$ cat src/rtl/memory_arbiter.sv
`timescale 1ns/1ps
`default_nettype none
// ============================================================================
// Module   : memory_arbiter
// Purpose  : Shares one single-ported memory (combinational read, synchronous
//            write, response handshake) between an instruction-fetch port
//            (port 0, read-only) and a load/store port (port 1, read/write).
//            The winning request is registered, one memory transaction is
//            driven, read data is captured and a one-cycle ack is returned
//            to the winner. Conflicts are resolved round-robin. A timeout
//            counter aborts a transaction whose memory never responds.
// Ports    : clk, rst_n          - clock, asynchronous active-low reset
//            i_read/i_address    - port 0 read request (held until i_ack)
//            i_read_data/i_ack/i_error - port 0 completion (data/error valid
//                                  with i_ack)
//            d_read/d_write/d_address/d_write_data - port 1 request
//            d_read_data/d_ack/d_error - port 1 completion
//            mem_*               - memory-side strobes, address, data, response
// Revision : 1.0 - initial release
// ============================================================================
module memory_arbiter #(
  parameter int TIMEOUT_CYCLES = 16
) (
  input  logic        clk,
  input  logic        rst_n,
  // port 0 : instruction fetch
  input  logic        i_read,
  input  logic [31:0] i_address,
  output logic [31:0] i_read_data,
  output logic        i_ack,
  output logic        i_error,
  // port 1 : load/store
  input  logic        d_read,
  input  logic        d_write,
  input  logic [31:0] d_address,
  input  logic [31:0] d_write_data,
  output logic [31:0] d_read_data,
  output logic        d_ack,
  output logic        d_error,
  // memory side
  output logic        mem_read,
  output logic        mem_write,
  output logic [31:0] mem_address,
  output logic [31:0] mem_write_data,
  input  logic [31:0] mem_read_data,
  input  logic        mem_response
);

  localparam int c_cnt_w    = (TIMEOUT_CYCLES > 1) ? $clog2(TIMEOUT_CYCLES) : 1;
  localparam int c_last_int = (TIMEOUT_CYCLES > 0) ? (TIMEOUT_CYCLES - 1) : 0;
  localparam logic [c_cnt_w-1:0] c_cnt_last = c_last_int[c_cnt_w-1:0];
  localparam logic c_timeout_en = (TIMEOUT_CYCLES != 0);

  typedef enum logic [1:0] {
    S_IDLE   = 2'd0,
    S_ACCESS = 2'd1,
    S_RESP   = 2'd2
  } state_t;

  state_t             r_state;
  logic               r_last_grant;  // 1 = port 1 won last time
  logic               r_port;        // port owning the current transaction
  logic               r_is_write;
  logic [31:0]        r_addr;
  logic [31:0]        r_wdata;
  logic               r_mem_read;
  logic               r_mem_write;
  logic [c_cnt_w-1:0] r_cnt;
  logic               r_i_ack;
  logic               r_d_ack;
  logic               r_i_err;
  logic               r_d_err;
  logic [31:0]        r_i_rdata;
  logic [31:0]        r_d_rdata;

  logic        w_req0;
  logic        w_req1;
  logic        w_pick1;
  logic        w_grant_write;
  logic        w_timeout;
  logic [31:0] w_capture;

  assign w_req0 = i_read;
  assign w_req1 = d_read | d_write;
  // Port 1 wins when alone, or on a conflict when port 0 was served last.
  assign w_pick1 = w_req1 & (~w_req0 | ~r_last_grant);
  // A simultaneous read+write on port 1 is treated as a write.
  assign w_grant_write = w_pick1 & d_write;
  assign w_timeout = c_timeout_en & (r_cnt == c_cnt_last);
  // Writes and aborted transactions return zero read data.
  assign w_capture = (mem_response && !r_is_write) ? mem_read_data : 32'd0;

  always_ff @(posedge clk or negedge rst_n) begin
    if (!rst_n) begin
      r_state      <= S_IDLE;
      r_last_grant <= 1'b1;
      r_port       <= 1'b0;
      r_is_write   <= 1'b0;
      r_addr       <= 32'd0;
      r_wdata      <= 32'd0;
      r_mem_read   <= 1'b0;
      r_mem_write  <= 1'b0;
      r_cnt        <= '0;
      r_i_ack      <= 1'b0;
      r_d_ack      <= 1'b0;
      r_i_err      <= 1'b0;
      r_d_err      <= 1'b0;
      r_i_rdata    <= 32'd0;
      r_d_rdata    <= 32'd0;
    end else begin
      // acks are single-cycle pulses
      r_i_ack <= 1'b0;
      r_d_ack <= 1'b0;
      case (r_state)
        S_IDLE: begin
          if (w_req0 | w_req1) begin
            r_port       <= w_pick1;
            r_last_grant <= w_pick1;
            r_is_write   <= w_grant_write;
            r_addr       <= w_pick1 ? d_address : i_address;
            r_wdata      <= w_pick1 ? d_write_data : 32'd0;
            // strobes are registered so they are high exactly in ACCESS
            r_mem_read   <= ~w_grant_write;
            r_mem_write  <= w_grant_write;
            r_cnt        <= '0;
            r_state      <= S_ACCESS;
          end
        end
        S_ACCESS: begin
          if (mem_response || w_timeout) begin
            r_mem_read  <= 1'b0;
            r_mem_write <= 1'b0;
            r_state     <= S_RESP;
            if (r_port) begin
              r_d_rdata <= w_capture;
              r_d_err   <= ~mem_response;
              r_d_ack   <= 1'b1;
            end else begin
              r_i_rdata <= w_capture;
              r_i_err   <= ~mem_response;
              r_i_ack   <= 1'b1;
            end
          end else begin
            r_cnt <= r_cnt + 1'b1;
          end
        end
        S_RESP: begin
          r_state <= S_IDLE;
        end
        default: begin
          r_state <= S_IDLE;
        end
      endcase
    end
  end

  assign i_read_data    = r_i_rdata;
  assign i_ack          = r_i_ack;
  assign i_error        = r_i_err;
  assign d_read_data    = r_d_rdata;
  assign d_ack          = r_d_ack;
  assign d_error        = r_d_err;
  assign mem_read       = r_mem_read;
  assign mem_write      = r_mem_write;
  assign mem_address    = r_addr;
  assign mem_write_data = r_wdata;

endmodule
`default_nettype wire
$ cat config.mk
export PLATFORM = ihp-sg13g2
export DESIGN_NAME = memory_arbiter
export DESIGN_NICKNAME = d
export VERILOG_FILES = /design/src/rtl/memory_arbiter.sv
export SDC_FILE = /design/constraint.sdc
export NUM_CORES = 1
export LEC_CHECK = 0
export BUFFER_PORTS_ARGS = -buffer_cell sg13g2_buf_1
export CAP_MARGIN = 10
export CORE_ASPECT_RATIO = 1.4
export CORE_MARGIN = 20
export CORE_UTILIZATION = 37
export CTS_CLUSTER_DIAMETER = 80
export CTS_CLUSTER_SIZE = 5
export DETAILED_ROUTE_END_ITERATION = 8
export GPL_TIMING_DRIVEN = 0
export PLACE_DENSITY = 0.65
export SYNTH_ARGS = -nofsm -noshare
export SYNTH_HDL_FRONTEND = slang
export SYNTH_SLANG_ARGS = --single-unit
$ cat constraint.sdc
create_clock -name clk -period 1.1 [get_ports clk]
set_input_delay 0 -clock clk [delete_from_list [all_inputs] [get_ports clk]]
set_output_delay 0 -clock clk [all_outputs]
set_load 0.005 [all_outputs]
==> qor.yml <==
job:
  maxCapViolations: 0
global_route:
  grt_pass1_vias: 6550
  grt_overflow: 0
  grt_max_degree: 17
  track_usage: 0.104
  grt_first_pass_wirelength_um: 50700
  grt_antenna_before_repair: 0
timing:
  hold_viol: 0
  finalCritPeriodShare: 0.946
  worst_pin_slew_ns: 0.252
  setup_violations: 0
  max_slew_margin: 0.899
  maxSlewViolCount: 0
  layout_setup_ws_ns: 0.0593
  rsz0062_at_grt: "true"
  finalCriticalPeriod_ns: 1.04
  whs_ns: 0.0517
  clock_skew_ns: 0.00653
  drv_fanout: 1
  max_freq_mhz: 961
synth:
  yosysUniqueCellTypes: 29
  synth-seq-area-share: 0.652
  syn-num-nets: 695
  netlist_area_sq_mm: 0.0107
  ys_ff_latch: 143
  avgSynthCellArea_sq_um: 19.1
  yosys_warnings: 1
  synthCells: 561
floorplanning:
  dieArea_sq_mm: 0.0445
  die_h_um: 242
  ios: 268
  nWellTaps: 0
  num_rows: 52
  core_area_sq_mm: 0.0282
  initial_core_util: 0.381
  fp.dieW_um: 184
power_and_ir_drop:
  peakVddDrop_mv: 17.1
  seq_power_share: 0.472
  p_comb_frac: 0.253
  p_switching_uw: 5580
  p_per_area_mw_per_mm2: 1310
  leakage_uw: 0.869
  power_frac_clock: 0.275
  cellInternalPower_uw: 17200
  swShare: 0.245
detailed_routing:
  wl_per_cell_um: 31.8
  drtPass1Iterations: 5
  vias: 6391
  routed_via_density: 5.81
  drcViolationCount: 0
  ant_nets: 0
  drt-total-wl_um: 35000
  detail_route.iter0.violations: 423
clocking:
  cts.path.max_buffers: 3
  numCtsBuffers: 49
  htree_levels: 5
  cts_num_sinks: 143
  clkTransAtPathRegs_ns: 0.03
  cts_tree: "done"
  root_buffer: "buf_8"
  clk_latency_ns: 0.36
finish:
  fin_util: 0.617
  drive_above_1_share: 0.122
  finalNonFillerCells: 1100
  area_delta_synth_final_pct: 62.1
  mostFrequentLayoutCells: "buf_1 (314), dfrbpq_1 (137), dlygate4sd3_1 (131)"
  diodes: 0
  final_common_cell: "buf_1"
  nNetsFinal: 1221
  n_fill_cell: 1265
setup_path:
  slowest_delay_ns: 0.20
  cp_max_fo: 8
  worst_path_max_delay_cell: "dfrbpq_2"
  cp-end-kind: "register"
  worst-setup-path-type: "register to register"
  cp_cell_sequence: "nor2b_2 -> nand2_2 -> buf_1 -> buf_2 -> o21ai_1 -> o21ai_1"
  startpoint_type: "register"
  critPathBufInv: 2
  crit_family: "simple AND/OR/NAND/NOR gates"
  arrival_ns: 1.28
  crit_path_frequent_cell: "o21ai_1"
  crit_required_ns: 1.34
place:
  post-place-cells: 886
  pre_cts_ws_ns: -0.341
  portBuffers: 266
  routabilityCongestion: 0.636
  dp.final_hpwl_um: 22700
min_path:
  hold_class: "primary input to register"
run_status:
  outcome: "finished with violations"
  violations: "fanout limit"
worst paths after layout:
kind / startpoint / slack [ns] / depth (start not counted) / end
worst max-delay path: r_state[0]$_DFFE_PN0P_ / 0.06 / 6 / i_read_data[11]$_DFFE_PN0P_
worst min-delay path: mem_response / 0.05 / 4 / r_cnt[0]$_DFFE_PN0P_
worst max register to register: r_state[0]$_DFFE_PN0P_ / 0.06 / 6 / i_read_data[11]$_DFFE_PN0P_
worst min register to register: mem_address[1]$_DFFE_PN0P_ / 0.27 / 2 / mem_address[1]$_DFFE_PN0P_
max in group asynchronous: rst_n / 0.31 / 5 / mem_write_data[30]$_DFFE_PN0P_
min in group asynchronous: rst_n / 0.16 / 3 / r_cnt[3]$_DFFE_PN0P_
sequential cells by signal (all words and copies together), names as in the netlist, 2 cells and up:
signal          count
r_cnt               4
i_read_data        32
d_read_data        32
mem_write_data     32
mem_address        32
r_state             2
area by class of cell:
cell class / count / area [sq um] / share of cell area
clock buffers: 49 / 1500 / 0.0864
clock inverters: 15 / 81.6 / 0.00469
repair buffers: 476 / 4980 / 0.286
inverters: 73 / 397 / 0.0228
plain buffers: 35 / 637 / 0.0366
multi-input cells: 309 / 2800 / 0.161
flip-flops and latches: 143 / 7020 / 0.403
kinds of logic (layout without fill, tap and decap cells):
logic type      Yosys count  after routing  synth area share
flops                   143            143             0.652
compound gates          179            179             0.163
simple gates            130            130            0.0975
buf+inv                 109            648            0.0873
through the flow:
stage / total power (uW) / setup TNS [ns] / instance area (sq um)
after floorplan: 12900 / 0 / 10700
after global placement: 15100 / -361.43 / 12700
after detailed placement: 15300 / -19.43 / 13100
after CTS: 22100 / 0 / 17000
after global routing: 23700 / -0.144 / 17400
final: 22800 / 0 / 17400
synth_stat cells, drive strengths merged:
cell	count	area share
or2	1	0.00084
and3	2	0.0024
and2	1	0.00084
a21oi	10	0.0084
buf	36	0.050
and4	1	0.0014
or3	1	0.0014
o21ai	101	0.085
inv	73	0.037
a21o	3	0.0035
nand2b	3	0.0030
nor2	6	0.0057
nand4	1	0.0010
nor3	3	0.0025
dfrbpq	143	0.65
nand3b	1	0.0012
nand3	5	0.0042
nand2	102	0.070
nor4	1	0.0010
nor2b	2	0.0020
a22oi	65	0.066
timing repair:
action,4_1_cts,5_1_grt
pin swaps,7,20
gates resized for setup,37,47
endpoints found under the hold margin,133,0
setup endpoints to repair,122,106
setup buffers,5,15
hold buffers,131,0
layer usage:
layer   GRT usage  share of wire  up-vias  wire, um
Metal1          -              -     3080         -
Metal2      0.252           0.48     3001     16800
Metal4    0.00971          0.062        8      2160
Metal3      0.164           0.46      302     16000
Metal5          0         0.0010        -        35
power by group through the flow:
stage	clock, uW	combinational, uW	sequential, uW
after floorplan	0	2220	10700
after global placement	0	4310	10800
after detailed placement	0	4610	10700
after CTS	6310	5070	10700
after global routing	6570	6280	10900
final	6250	5760	10800
worst register-to-register path, delay by kind of cell, from the launching register on:
| family | cells | stage delay [ns] |
|---|---|---|
| simple gates | 2 | 0.28 |
| compound gates | 2 | 0.18 |
| buf+inv | 2 | 0.26 |
| flops | 1 | 0.20 |
Note: power is estimated with default switching activity, not from simulation.
